===== config.mk =====
export PLATFORM = ihp-sg13g2
export DESIGN_NAME = b_mem_sched
export DESIGN_NICKNAME = d
export VERILOG_FILES = /design/src/rtl/b_mem_pkg.sv /design/src/rtl/b_burst_ctr.sv /design/src/rtl/b_mem_sched.sv
export SDC_FILE = /design/constraint.sdc
export NUM_CORES = 1
export LEC_CHECK = 0
export ABC_AREA = 1
export BUFFER_PORTS_ARGS = -buffer_cell sg13g2_buf_2
export CORE_ASPECT_RATIO = 0.7
export CORE_MARGIN = 20
export CORE_UTILIZATION = 50
export DETAILED_ROUTE_END_ITERATION = 7
export PLACE_DENSITY = 0.74
export SYNTH_ARGS = -nofsm -noshare
export SYNTH_HDL_FRONTEND = slang
export SYNTH_SLANG_ARGS = --single-unit

===== constraint.sdc =====
create_clock -name clk -period 1.05 [get_ports clk]
set_input_delay 0.105 -clock clk [delete_from_list [all_inputs] [get_ports clk]]
set_output_delay 0.105 -clock clk [all_outputs]
set_load 0.005 [all_outputs]

===== src/rtl/b_mem_pkg.sv =====
// Shared constants, burst-length helpers and FSM state encoding for the
// beta-store burst scheduler.
package b_mem_pkg;

    localparam int unsigned N        = 1024;
    localparam int unsigned P        = 32;
    localparam int unsigned LMAX     = $clog2(N) - 2;
    localparam int unsigned LW       = 5;
    localparam int unsigned WB_SHIFT = $clog2(2 * P);
    localparam int unsigned RB_SHIFT = $clog2(P);

    typedef enum logic [1:0] {
        S_IDLE  = 2'd0,
        S_BURST = 2'd1,
        S_DONE  = 2'd2,
        S_ERR   = 2'd3
    } state_t;

    // Write beats carry 2*P entries: max(1, 2^layer / 2P)
    function automatic logic [LW-1:0] wr_beats(input logic [LW-1:0] layer);
        if (32'(layer) > WB_SHIFT)
            return LW'(1) << (32'(layer) - WB_SHIFT);
        return LW'(1);
    endfunction

    // Read beats carry P entries: max(1, 2^layer / P)
    function automatic logic [LW-1:0] rd_beats(input logic [LW-1:0] layer);
        if (32'(layer) > RB_SHIFT)
            return LW'(1) << (32'(layer) - RB_SHIFT);
        return LW'(1);
    endfunction

    function automatic logic layer_ok(input logic [LW-1:0] layer);
        return (layer != '0) && (32'(layer) <= LMAX);
    endfunction

endpackage


===== src/rtl/b_burst_ctr.sv =====
// Generic IDLE/BURST beat counter: on start, runs len beats with registered
// active/first/beat/last; done_c flags the final beat for the parent FSM.
module b_burst_ctr
    import b_mem_pkg::*;
(
    input  logic          clk,
    input  logic          rst,
    input  logic          start,
    input  logic [LW-1:0] len,
    output logic          active,
    output logic          first,
    output logic [LW-1:0] beat,
    output logic          last,
    output logic          done_c
);

    state_t        state, state_d;
    logic          active_d, first_d, last_d;
    logic [LW-1:0] beat_d, len_q, len_d;

    always_ff @(posedge clk) begin
        if (rst) state <= S_IDLE;
        else     state <= state_d;
    end

    always_comb begin
        state_d  = state;
        active_d = active;
        first_d  = 1'b0;
        beat_d   = beat;
        last_d   = last;
        len_d    = len_q;
        case (state)
            S_IDLE: begin
                if (start) begin
                    state_d  = S_BURST;
                    active_d = 1'b1;
                    first_d  = 1'b1;
                    beat_d   = '0;
                    last_d   = (len <= LW'(1));
                    len_d    = len;
                end
            end
            S_BURST: begin
                if (last) begin
                    state_d  = S_IDLE;
                    active_d = 1'b0;
                    beat_d   = '0;
                    last_d   = 1'b0;
                end else begin
                    beat_d = LW'(beat + LW'(1));
                    last_d = (LW'(beat + LW'(2)) == len_q);
                end
            end
            default: begin
                state_d  = S_IDLE;
                active_d = 1'b0;
                beat_d   = '0;
                last_d   = 1'b0;
            end
        endcase
    end

    always_ff @(posedge clk) begin
        if (rst) begin
            active <= 1'b0;
            first  <= 1'b0;
            beat   <= '0;
            last   <= 1'b0;
            len_q  <= '0;
        end else begin
            active <= active_d;
            first  <= first_d;
            beat   <= beat_d;
            last   <= last_d;
            len_q  <= len_d;
        end
    end

    assign done_c = (state == S_BURST) && last;

endmodule


===== src/rtl/b_mem_sched.sv =====
// Burst scheduler for the SCAN beta store: write/read FSMs, read-after-write
// layer hazard, and 1-cycle read-data alignment.
module b_mem_sched
    import b_mem_pkg::*;
(
    input  logic          clk,
    input  logic          rst,
    input  logic          wr_req,
    input  logic [LW-1:0] wr_layer,
    output logic          wr_gnt,
    output logic [LW-1:0] wr_beat,
    output logic          wr_last,
    output logic          wr_done,
    input  logic          rd_req,
    input  logic [LW-1:0] rd_layer,
    output logic          rd_gnt,
    output logic          rd_valid,
    output logic [LW-1:0] rd_beat,
    output logic          rd_last,
    output logic [LW-1:0] layer_w,
    output logic [LW-1:0] cnta,
    output logic          w_en,
    output logic [LW-1:0] layer_r,
    output logic [LW-1:0] cntb,
    output logic          r_en,
    output logic          busy,
    output logic          err
);

    state_t wr_state, wr_next, rd_state, rd_next;
    logic   wr_start, wr_bad, rd_start, rd_bad, rd_block;
    logic   wr_fin_c, rd_fin_c, rd_end;

    b_burst_ctr u_wr_ctr (
        .clk    (clk),
        .rst    (rst),
        .start  (wr_start),
        .len    (wr_beats(wr_layer)),
        .active (w_en),
        .first  (wr_gnt),
        .beat   (cnta),
        .last   (wr_last),
        .done_c (wr_fin_c)
    );

    b_burst_ctr u_rd_ctr (
        .clk    (clk),
        .rst    (rst),
        .start  (rd_start),
        .len    (rd_beats(rd_layer)),
        .active (r_en),
        .first  (rd_gnt),
        .beat   (cntb),
        .last   (rd_end),
        .done_c (rd_fin_c)
    );

    assign wr_beat = cnta;

    always_ff @(posedge clk) begin
        if (rst) begin
            wr_state <= S_IDLE;
            rd_state <= S_IDLE;
        end else begin
            wr_state <= wr_next;
            rd_state <= rd_next;
        end
    end

    // Write FSM: illegal layers still pass through DONE so wr_done always pulses
    always_comb begin
        wr_next  = wr_state;
        wr_start = 1'b0;
        wr_bad   = 1'b0;
        case (wr_state)
            S_IDLE: begin
                if (wr_req) begin
                    if (layer_ok(wr_layer)) begin
                        wr_next  = S_BURST;
                        wr_start = 1'b1;
                    end else begin
                        wr_next = S_ERR;
                        wr_bad  = 1'b1;
                    end
                end
            end
            S_BURST: if (wr_fin_c) wr_next = S_DONE;
            S_ERR:   wr_next = S_DONE;
            default: wr_next = S_IDLE;
        endcase
    end

    // Read FSM: held off while a same-layer write is bursting or being accepted
    always_comb begin
        rd_next  = rd_state;
        rd_start = 1'b0;
        rd_bad   = 1'b0;
        rd_block = ((wr_state == S_BURST) && (layer_w == rd_layer)) ||
                   (wr_start && (wr_layer == rd_layer));
        case (rd_state)
            S_IDLE: begin
                if (rd_req && !rd_block) begin
                    if (layer_ok(rd_layer)) begin
                        rd_next  = S_BURST;
                        rd_start = 1'b1;
                    end else begin
                        rd_next = S_ERR;
                        rd_bad  = 1'b1;
                    end
                end
            end
            S_BURST: if (rd_fin_c) rd_next = S_IDLE;
            default: rd_next = S_IDLE;
        endcase
    end

    always_ff @(posedge clk) begin
        if (rst) begin
            layer_w  <= '0;
            layer_r  <= '0;
            wr_done  <= 1'b0;
            rd_valid <= 1'b0;
            rd_beat  <= '0;
            rd_last  <= 1'b0;
            err      <= 1'b0;
            busy     <= 1'b0;
        end else begin
            if (wr_state == S_IDLE && wr_req) layer_w <= wr_layer;
            if (rd_start || rd_bad)           layer_r <= rd_layer;
            wr_done  <= (wr_next == S_DONE);
            rd_valid <= r_en;
            rd_beat  <= cntb;
            rd_last  <= rd_end;
            err      <= wr_bad || rd_bad;
            busy     <= (wr_next != S_IDLE) || (rd_next != S_IDLE);
        end
    end

endmodule

After elaboration in Yosys (flattened, before gate mapping)
Index checks and enable logic that the tools add are counted.
Widths: inputs -> output; s select.
{"block": "classes", "n_addsub": 6, "n_lt_le_gt_ge": 6, "eq_ne": 14, "n_shift": 2, "n_mux": 52, "bitwise_logic": 2, "reduce_logical": 27}
{"op": "$shl 1x32->5 const A", "count": 2}
{"op": "$mux 5", "count": 8}
{"op": "$mux 1", "count": 24}
{"op": "$eq 5x5->1", "count": 4}
{"op": "$mux 2", "count": 10}
{"op": "$pmux 5 s2", "count": 2}
{"op": "$pmux 2 s2", "count": 3}
{"op": "$sub 5x3->6 const B", "count": 2}
{"op": "$add 5x1->5 const B", "count": 2}
{"op": "$add 5x2->5 const B", "count": 2}
{"op": "$gt 5x3->1 const B", "count": 2}
{"op": "$le 5x1->1 const B", "count": 2}
{"op": "$le 5x4->1 const B", "count": 2}
{"op": "$reduce_bool 5->1", "count": 2}
{"op": "$eq 2x1->1 const B", "count": 4}
{"op": "$logic_and 1x1->1", "count": 8}
{"op": "$logic_not 2->1", "count": 4}
{"op": "$pmux 1 s2", "count": 4}
{"op": "$reduce_and 2->1", "count": 4}
{"op": "$pmux 2 s3", "count": 1}
{"op": "$eq 2x2->1 const B", "count": 2}
{"op": "$logic_or 1x1->1", "count": 4}
{"op": "$ne 2x1->1 const B", "count": 2}
{"op": "$ne 2x2->1 const B", "count": 2}
{"op": "4 further kinds", "count": 7}
{"block": "totals", "ff_bits": 54, "inputBits": 14, "output_inout_bits": 40, "word_cells": 131}

Logic depth before layout (Yosys ltp)
Gate-level depths: netlist of run 1.
{"block": "depth", "depth_word": 13, "depth_mapped": 12, "ltp_nobuf": 12}

Hierarchy
From an unflattened synthesis of run 1, not the netlist that was laid out.
{"block": "hier_totals", "cells_unflattened": 335, "hier_area_um2": 4920.7}
{"mod": "b_burst_ctr", "instances": 2, "cells_per_inst": 88, "area_per_inst_um2": 1284.6, "seq_area_each_um2": 636.9}
{"mod": "b_mem_sched", "instances": 1, "cells_per_inst": 159, "area_per_inst_um2": 2351.5, "seq_area_each_um2": 1175.7}

Worst setup path before layout of run 1
OpenSTA, ideal clock, no wires.
{"block": "synth_timing", "path_kind": "flip-flop to flip-flop", "startpoint": "register wr_state[1]", "endpoint": "register u_rd_ctr.len_q[3]", "setup_time_ns": 0.118, "arrival_time_ns": 0.955, "required_time_ns": 0.932, "slack_ns": -0.023, "path_stages_with_launch": 9, "path_buffers": 1, "synth_period_minus_slack_ns": 1.073, "path_cell_list": "dfrbpq_1 nor3_2 nand2_2 nor2_2 nor2_2 nand3_1 buf_4 nor2b_1 nor2_1"}
{"block": "synth_between", "elab_chain_len": 9, "word_cells_on_any_way": 11, "classes_between": "eq/ne: 1; mux: 3; reduce/logical: 7"}
{"item": "from (decl)", "line": "b_mem_sched.sv:30", "source": "state_t wr_state, wr_next, rd_state, rd_next;"}
{"item": "from (signal assigned)", "line": "b_mem_sched.sv:65", "source": "wr_state <= wr_next;"}
{"item": "$logic_not 2->1", "line": "b_mem_sched.sv:75", "source": "case (wr_state)"}
{"item": "$mux 1", "line": "b_mem_sched.sv:75"}
{"item": "$logic_and 1x1->1", "line": "b_mem_sched.sv:99", "source": "(wr_start && (wr_layer == rd_layer));"}
{"item": "$logic_or 1x1->1 (*)", "line": "b_mem_sched.sv:98", "source": "rd_block = ((wr_state == S_BURST) && (layer_w == rd_layer)) ||"}
{"item": "$logic_not 1->1 (*)", "line": "b_mem_sched.sv:102", "source": "if (rd_req && !rd_block) begin"}
{"item": "$logic_and 1x1->1 (*)", "line": "b_mem_sched.sv:102"}
{"item": "$mux 1 (*)", "line": "b_mem_sched.sv:102"}
{"item": "$mux 1 (*)", "line": "b_mem_sched.sv:100", "source": "case (rd_state)"}
{"item": "$reduce_and 2->1 (no line) (*)"}
{"item": "to (signal assigned)", "line": "b_burst_ctr.sv:76", "source": "len_q <= len_d;"}
{"item": "to (decl)", "line": "b_burst_ctr.sv:19", "source": "logic [LW-1:0] beat_d, len_q, len_d;"}
Every way passes the cells marked *; elsewhere a longest branch is shown, timed or not.
A chain may end at the register's enable or synchronous reset.

Worst setup path after layout of run 1
{"block": "layout_timing", "startpoint": "register layer_w[1]", "endpoint": "register u_rd_ctr.len_q[1]"}
{"block": "layout_between", "elab_chain_len": 8}
{"item": "from (decl)", "line": "b_mem_sched.sv:20", "source": "output logic [LW-1:0] layer_w,"}
{"item": "from (signal assigned)", "line": "b_mem_sched.sv:128", "source": "if (wr_state == S_IDLE && wr_req) layer_w <= wr_layer;"}
{"item": "$eq 5x5->1", "line": "b_mem_sched.sv:98"}
{"item": "$logic_and 1x1->1", "line": "b_mem_sched.sv:98"}
{"item": "$logic_or 1x1->1", "line": "b_mem_sched.sv:98"}
{"item": "$logic_not 1->1", "line": "b_mem_sched.sv:102"}
{"item": "$logic_and 1x1->1", "line": "b_mem_sched.sv:102"}
{"item": "$mux 1", "line": "b_mem_sched.sv:102"}
{"item": "$mux 1", "line": "b_mem_sched.sv:100"}
{"item": "$reduce_and 2->1 (no line)"}
Every way passes these cells.

==> run metrics, run 1 <==
largest net degree at the start of global routing 9; Clk network pwr share 0.191; tap cell count 0; Worst Max-Slew Pin Slew 198 ps; Reg2Reg Depth 11; CTS buffer count 9; Metal4 WL 313 µm; grt ovf 0; GP Congestion 0.501; port bufs 53; most frequent cells in the layout buf_1, buf_2, tiehi, dfrbpq_1, inv_1; Filler Cell Count 437; Net Sw Power 0.722 mW; #FFs+latches synth 50; final hold violation count 0; Max Slew Vio Count 0; core footprint 8780 µm²; commonest non-fill, non-tap cell in the layout buf_1; CTS H-Tree Depth 3; Metal3 wire len 4550 µm; Setup crit end kind register; final period utilization 1.07; WHS Path Cells 3; Fmax 0.891 GHz; first-pass GRT wire length 15600 µm; wirelength, routed 9980 µm; Mapped Area 4770 µm²; Design Power 3.95 mW; Post-DRT Antenna Nets 0; row count 20; WP data required 1170 ps; Worst Path Arrival 1240 ps; crit-path max FO 8; GRT Overall Usage 0.0731; pwr/cell area 614 nW/µm²; Final WS setup -71.8 ps; I/O pin count 54; Max VDD drop 9640 µV; Detailed Route Iter0 Violations 84; Clk Latency, worst-skew pair 240 ps; slowest CP cell dfrbpq_2; worst stage delay on the critical path 210 ps; static leakage 179 nW; routed length per instance 20.1 µm; mux cell area share after synthesis 0; WL Metal2 5100 µm; Remaining DRCs 0; Ys Warns 1; Compound-Gate Fraction of Synth Area 0.104; register area share after synthesis 0.514; die area 19100 µm²; Cell Chain, Critical Path inv_2 > o21ai_1 > nor2_1 > nand3_1 > nand2_2 > nor2_2 > nand3_1 > buf_4 > nand2b_2 > nand2_2 > nor2_2; buffers and inverters on the worst path 2; Area Overhead vs Synth 35.1%; via/cell ratio 5.06; status finished with violations; slew margin rel. 0.921; Initial Utilization 0.543; number of distinct library cells after synthesis 28; Sw Ratio 0.183; Setup crit start kind register; XOR/XNOR Fraction of Synth Area 0.0730; Die H 122 µm; clock skew 7.83 ps; Layout Nets 506; failing checks setup timing; simple-gate share of the synthesized area 0.250; Flop pwr share 0.690; fin crit period 1120 ps; area of the multi-input gates 2120 µm²; CTS max path bufs 2; Int Pwr 3.23 mW; average size of a mapped cell 15.4 µm²; hpwl dp 7980 µm; DR pass1 iterations 4; register area 2460 µm²; via count 2509; diode count 0; max cap viols 0; CTS sink cnt 50; die width 157 µm; initial antenna violation count 0; root buf cell buf_4; final setup TNS -516 ps; Hold Path Class in -> reg; Gate power share 0.119; Worst-path clk slew 50 ps; Syn Inst Count 310; largest family of logic cells by synthesized area simple AND/OR/NAND/NOR gates; setup violators final 14; RSZ-0062 raised after global routing true; share of cells above drive strength 1 0.242; WP depth 11; CTS tree done; crit path kind reg -> reg; kind of cell adding the most delay to the critical path simple AND/OR/NAND/NOR gates; max-fanout violation count 0; DR top layer Metal5; vias in the first global route 2648
## state kept, by name, summed over array words and instances (netlist names), 2 cells and up
signal          cells
layer_r             5
layer_w             5
rd_beat             5
u_rd_ctr.beat       5
u_rd_ctr.len_q      5
u_wr_ctr.beat       5
u_wr_ctr.len_q      5
rd_state            2
wr_state            2
## final cells by class
type	count	share of cell area
inverter	33	0.0287
clock buffer	9	0.0203
multi-input combinational	214	0.329
sequential	50	0.382
timing repair buffer	134	0.179
clock inverter	6	0.00507
tie	50	0.0563
## routing by layer
layer,up-vias,global-route usage
Metal2,1091,0.178
Metal3,55,0.121
Metal1,1360,-
Metal5,-,0
Metal4,3,0.00124
## per-stage QoR
stage / worst slack (ps) / area, µm² / hold slack (ps) / util / cells
CTS: -80.8 / 6340 / 1.63 / 0.723 / 493
global placement: -91.5 / 6090 / 256 / 0.694 / 476
floorplan: -5.60 / 5130 / 217 / - / 359
detailed placement: -170 / 6090 / 258 / 0.694 / 476
global route: -164 / 6440 / 116 / 0.734 / 496
finish: -71.8 / 6440 / 122 / 0.734 / 496
## cells by family after synthesis
group | count (synthesis)
AO/OA/AOI/OAI | 54
XOR/XNOR | 24
buffers and inverters | 45
flip-flops | 50
other | 1
AND/OR/NAND/NOR | 136
## what timing repair did
| item | 4_1_cts | 5_1_grt |
|---|---|---|
| endpoints found under the setup margin | 25 | 27 |
| hold buffers | 0 | 1 |
| setup buffers | 2 | 3 |
| resized for setup | 20 | 18 |
| endpoints found under the hold margin | 0 | 1 |
| pin swaps | 9 | 9 |
## worst register-to-register path, stage by stage, from the launching register on
cell and delay [ps]:
dfrbpq_2 210, inv_2 40, o21ai_1 90, nor2_1 60, nand3_1 50, nand2_2 50
nor2_2 110, nand3_1 130, buf_4 130, nand2b_2 40, nand2_2 50, nor2_2 40
## synthesized netlist by cell type
library cell | n | share of area
dfrbpq_1 | 50 | 0.51
inv_1 | 33 | 0.038
nand2_1 | 33 | 0.050
nor2_1 | 33 | 0.050
a21oi_1 | 31 | 0.059
nand3_1 | 21 | 0.040
o21ai_1 | 21 | 0.040
xnor2_1 | 14 | 0.043
nor2b_1 | 11 | 0.021
xor2_1 | 10 | 0.030
buf_1 | 9 | 0.014
nand2_2 | 6 | 0.014
nor2_2 | 6 | 0.014
nand4_1 | 5 | 0.011
nor3_1 | 5 | 0.0095
and3_1 | 4 | 0.011
nand2b_1 | 4 | 0.0076
buf_2 | 2 | 0.0038
nand2b_2 | 2 | 0.0061
nor2b_2 | 2 | 0.0053
a221oi_1 | 1 | 0.0030
a22oi_1 | 1 | 0.0023
and2_1 | 1 | 0.0019
buf_4 | 1 | 0.0030
nand3b_1 | 1 | 0.0027
nor3_2 | 1 | 0.0034
nor4_1 | 1 | 0.0023
tiehi | 1 | 0.0015
## worst paths after layout
check,slack (ps),start,endpoint
worst max-delay path,-70,layer_w[1],u_rd_ctr.len_q[1]
worst min-delay path,120,wr_layer[1],layer_w[1]
worst max register to register,-70,layer_w[1],u_rd_ctr.len_q[1]
worst min register to register,300,u_wr_ctr.len_q[4],u_wr_ctr.len_q[4]
## power groups by stage
stage / clock [mW] / combinational, mW / sequential [mW]
detailed placement: 0 / 0.423 / 2.76
CTS: 0.777 / 0.450 / 2.72
floorplan: 0 / 0.213 / 2.75
global route: 0.850 / 0.524 / 2.73
global placement: 0 / 0.411 / 2.75
finish: 0.756 / 0.471 / 2.73
No activity file was read; power rests on OpenSTA's default activity.
==> inputs of run 2 (changes only) <==
- ABC_AREA: 1 -> 0
- MAX_ROUTING_LAYER: not set -> Metal4
- SLEW_MARGIN: not set -> 20
==> run 2 against run 1 <==
Against the previous run: the run still ends with setup timing unresolved; cell area shrank 3.4%; synthesized area decreased by 0.87%; sequential share of layout area increased by 1.3 points; maximum frequency down 5.1%; global-route usage up 3.1 points; critical path type unchanged; critical endpoint is now u_rd_ctr.beat[3]; largest cell class unchanged; largest power group unchanged; highest routed layer is now Metal4.
==> run metrics, run 2 <==
status finished with violations; failing checks setup timing; GRT Overall Usage 0.104; count leader, synth dfrbpq_1; via/cell ratio 5.22; Design Power 3.87 mW; register area share after synthesis 0.518; CTS buffer count 9; fin crit period 1180 ps; DR pass1 iterations 4; wirelength, routed 9840 µm; dominant synthesized flop cell dfrbpq_1; Sw Ratio 0.176; Max Slew Vio Count 0; Area Overhead vs Synth 31.7%; number of distinct library cells after synthesis 33; clock skew 5.13 ps; Worst-path clk slew 50 ps; WP data required 1140 ps; die area 19000 µm²; Worst Max-Slew Pin Slew 203 ps; static leakage 186 nW; post-synth top area cell dfrbpq_1; Remaining DRCs 0; most frequent cells in the layout buf_2, buf_1, tiehi, dfrbpq_1, nor2_1; #FFs+latches synth 50; Non-Filler Instances 450; final period utilization 1.13; Filler Cell Count 435; commonest non-fill, non-tap cell in the layout buf_2; final setup TNS -2340 ps; CTS H-Tree Depth 3; Final WS setup -132 ps; GP Congestion 0.691; first-pass GRT wire length 15700 µm; Post-Place Cells 429; vias in the first global route 2481; CTS sink cnt 50; Initial Utilization 0.541; routed length per instance 21.9 µm; core footprint 8750 µm²; Clk network pwr share 0.199; Worst Path Arrival 1280 ps; area of the multi-input gates 2060 µm²; Gate power share 0.108; Synth top area share 0.518; I/O pin count 54; cts hold-fix bufs 0; root buf cell buf_4; post-layout util 0.712; Mapped Area 4730 µm²; Layout Nets 460; pwr/cell area 622 nW/µm²; Syn Inst Count 279; Ys Warns 1; port bufs 53; tap cell count 0; Max VDD drop 8480 µV; average size of a mapped cell 16.9 µm²; CTS max path bufs 2; max-fanout violation count 0; setup violators final 27; share of cells above drive strength 1 0.242; Fmax 0.846 GHz; Hold Path Class in -> reg; row count 20; largest net degree at the start of global routing 9; diode count 0; Setup crit end kind register; crit-path max FO 6; Clk Latency, worst-skew pair 240 ps; RSZ-0062 raised after global routing true; Net Sw Power 0.683 mW; hpwl dp 7870 µm; Setup crit start kind register; die width 156 µm; via count 2348; slew margin rel. 0.919; initial antenna violation count 0; crit path kind reg -> reg; final hold violation count 0; Area contributors post-synth dfrbpq_1, nor2_1, nor2b_1; Die H 121 µm; register area 2460 µm²; Flop pwr share 0.694; Post-DRT Antenna Nets 0; Detailed Route Iter0 Violations 101; CTS tree done; grt ovf 0; Synth top cells by count dfrbpq_1, nor2_1, nand2_1; max cap viols 0; Int Pwr 3.19 mW
==> run 2: cell count changes after synthesis, moves of 6 or more <==
cell | before | now
mux2_2 | 0 | 8
nand2_2 | 6 | 0
nor3_1 | 5 | 12
inv_1 | 33 | 19
a21oi_1 | 31 | 18
nor2b_1 | 11 | 20
nand2_1 | 33 | 21
o21ai_1 | 21 | 12
nor2_2 | 6 | 0
nand3_1 | 21 | 7
==> run 2: per-layer routing <==
| layer | part of all wire | GRT usage | wire length [µm] |
|---|---|---|---|
| Metal2 | 0.49 | 0.167 | 4830 |
| Metal3 | 0.49 | 0.133 | 4810 |
| Metal4 | 0.020 | 0.00325 | 194 |
| Metal5 | 0 | - | 0 |
==> run 2: logic make-up after synthesis <==
logic type | Yosys count | synth area share
xor+xnor | 19 | 0.0583
mux | 12 | 0.0491
simple gates | 119 | 0.223
other cells | 1 | 0.00153
compound gates | 42 | 0.0901
flops | 50 | 0.518
buf+inv | 36 | 0.0602
==> run 2: path summary, 6_finish.rpt <==
path	startpoint	end	slack, ps	cells past startpoint
setup / recovery	layer_w[4]	u_rd_ctr.beat[3]	-130	8
hold / removal	rst	layer_r[0]	30	2
setup reg to reg	layer_w[4]	u_rd_ctr.beat[3]	-130	8
hold reg to reg	u_wr_ctr.len_q[4]	u_wr_ctr.len_q[4]	300	1
==> run 2: final cells by class <==
type                    instances  share of cell area
flip-flops and latches         50               0.395
multi-input cells             192               0.331
repair buffers                124               0.171
tie cells                      50              0.0583
clock buffers                   9              0.0210
inverters                      19              0.0178
clock inverters                 6             0.00525
==> run 2: per-stage QoR <==
stage               hold WS, ps  cell area [µm²]  setup slack (ps)
global route               15.8             6230              -209
floorplan                   211             5120              -152
detailed placement          278             5910              -176
CTS                        23.9             6150              -109
global placement            274             5910              -138
finish                     34.4             6230              -132
==> run 2: power by group through the flow <==
stage,Combinational (mW),Sequential (mW),Clock [mW]
after global placement,0.372,2.72,0
after global routing,0.461,2.69,0.855
after CTS,0.397,2.68,0.790
after floorplan,0.229,2.72,0
after detailed placement,0.383,2.72,0
final,0.417,2.69,0.769
==> run 2: critical path, cell delays in order, from the launching register on <==
cell      delay, ps
dfrbpq_2        200
nor2b_1          80
nor4_2          140
nand4_1         160
buf_1           110
nand2_2          40
o21ai_1          80
buf_4           100
a221oi_1        140
==> run 2: timing repair <==
action,in CTS,in global routing
cloned,0,0
pin swaps,6,10
setup buffers,6,4
endpoints found under the setup margin,29,40
gates resized for setup,9,18
==> inputs of run 3 (changes only) <==
--- a/config.mk
+++ b/config.mk
@@ -9,7 +9,8 @@
 export BUFFER_PORTS_ARGS = -buffer_cell sg13g2_buf_2
 export CORE_ASPECT_RATIO = 0.7
-export CORE_MARGIN = 20
+export CORE_MARGIN = 22
 export CORE_UTILIZATION = 50
 export DETAILED_ROUTE_END_ITERATION = 7
+export HOLD_SLACK_MARGIN = 0.06
 export MAX_ROUTING_LAYER = Metal4
 export PLACE_DENSITY = 0.74
==> constraint.sdc (replaced) <==
create_clock -name clk -period 1.05 [get_ports clk]
set_input_delay 0.105 -clock clk [delete_from_list [all_inputs] [get_ports clk]]
set_output_delay 0.105 -clock clk [all_outputs]
set_load 0.02 [all_outputs]
==> run 3 against run 2 <==
Against the previous run: the flow still finishes with violations (setup timing); worst setup slack got worse by 24 ps; worst hold slack better by 120 ps; critical path depth fell by 1; clock-buffer cell count grew 1; clock power about the same; highest routed layer unchanged; die area rose by 5.9%; register-to-register slack worse by 20 ps; cell area up 0.93%.
==> run metrics, run 3 (synthesis gave the netlist of run 2 again) <==
status finished with violations; failing checks setup timing; CTS buffer count 9; hold endpoint layer_w[2]; Reg2Reg Depth 7; CTS H-Tree Depth 3; r2r startpoint layer_w[4]; Flop pwr share 0.687; diode count 0; I/O pin count 54; clock skew 6.49 ps; Worst Path Arrival 1330 ps; Initial Utilization 0.515; slew margin rel. 0.904; row count 21; fin crit period 1210 ps; DR pass1 iterations 4; Worst Max-Slew Pin Slew 241 ps; wirelength, routed 9430 µm; Int Pwr 3.21 mW; static leakage 214 nW; Layout Nets 460; Metal4 WL 117 µm; max-fanout violation count 0; Area Overhead vs Synth 32.9%; placed instance area 5930 µm²; tap cell count 0; WHS Path Cells 4; Fmax 0.830 GHz; via/cell ratio 4.99; via count 2250; Die H 125 µm; Worst-path clk slew 50 ps; Setup crit end kind register; crit path kind reg -> reg; FF-to-FF setup slack -160 ps; Non-Filler Instances 451; crit-path max FO 6; pre-CTS setup slack -218 ps; RSZ-0062 raised after global routing true; Clk Latency, worst-skew pair 240 ps; Metal3 wire len 4650 µm; commonest non-fill, non-tap cell in the layout buf_2; first-pass GRT wire length 14800 µm; final hold violation count 0; Net Sw Power 0.700 mW; GP Congestion 0.663; Final WS setup -156 ps; Remaining DRCs 0; Hold Startpoint wr_layer[2]; WL Metal2 4660 µm; hpwl dp 7630 µm; die width 160 µm; CTS sink cnt 50; Sw Ratio 0.179; Post-DRT Antenna Nets 0; initial antenna violation count 0; DR top layer Metal4; most frequent cells in the layout buf_2, buf_1, tiehi, dfrbpq_1; final period utilization 1.15; max cap viols 0; design area 6280 µm²; vias in the first global route 2405; root buf cell buf_4; grt ovf 0; routed length per instance 20.9 µm; Clk network pwr share 0.197; port bufs 53; GRT Overall Usage 0.0900; Max VDD drop 11000 µV; pwr/cell area 623 nW/µm²; Hold Path Class in -> reg; largest net degree at the start of global routing 9; CTS max path bufs 2; reg-to-reg endpoint layer_r[4]; WP data required 1170 ps; Detailed Route Iter0 Violations 144; setup violators final 30; CTS tree done; final setup TNS -3020 ps; Post-Place Cells 429; core footprint 9180 µm²; Max Slew Vio Count 0; Gate power share 0.116; die area 20100 µm²; Setup crit start kind register; share of cells above drive strength 1 0.262
## run 3: changes by cell type in the layout (fill, tap and decap cells not counted), sizes merged
cell,previous run,this run
dlygate4sd3,0,1
## run 3: worst max path at each step
| stage | slack [ps] | cells after the start | from | to |
|---|---|---|---|---|
| final | -160 | 7 | layer_w[4] | layer_r[4] |
| after detailed placement | -220 | 7 | rd_layer[0] | u_rd_ctr.last |
| after global placement | -180 | 8 | rd_layer[2] | layer_r[2] |
| after CTS | -160 | 7 | wr_state[1] | layer_r[4] |
| after floorplan | -150 | 8 | wr_state[1] | u_rd_ctr.len_q[0] |
| after global routing | -230 | 8 | wr_state[1] | busy |
## run 3: repair_timing
action	CTS	global route
setup buffers	4	3
resized for setup	20	15
endpoints found under the hold margin	5	5
pin swaps	17	9
cloned	0	0
endpoints found under the setup margin	32	40
## run 3: stage by stage
| stage | power [mW] | hold slack, ps | util |
|---|---|---|---|
| 2_1_floorplan | 2.98 | 211 | - |
| 3_3_place_gp | 3.13 | 275 | 0.646 |
| 3_5_place_dp | 3.14 | 274 | 0.646 |
| 4_1_cts | 3.92 | 46.6 | 0.677 |
| 5_1_grt | 4.04 | 139 | 0.684 |
| 6_report | 3.91 | 151 | 0.684 |
## run 3: critical path, stage by stage (launching register included)
cell	delay, ps
dfrbpq_2	210
nor2b_2	90
nor4_2	140
nand4_1	170
nand3_1	90
buf_4	130
mux2_2	180
nor2b_1	80
## run 3: metal layers
layer	GRT usage	up-vias
Metal1	-	1258
Metal3	0.114	32
Metal5	-	-
Metal4	0.000690	0
Metal2	0.148	960
## run 3: power by group through the flow
stage	logic (mW)	clock network, mW	registers (mW)
floorplan	0.231	0	2.75
global placement	0.407	0	2.72
detailed placement	0.415	0	2.72
CTS	0.439	0.796	2.68
global route	0.496	0.856	2.69
finish	0.453	0.770	2.69
## run 3: final cells by class
cell class | count | area [µm²]
fill | 461 | 2900
sequential | 50 | 2460
multi-input combinational | 192 | 2090
timing repair buffer | 124 | 1090
tie | 50 | 363
clock buffer | 10 | 138
inverter | 19 | 111
clock inverter | 6 | 32.7
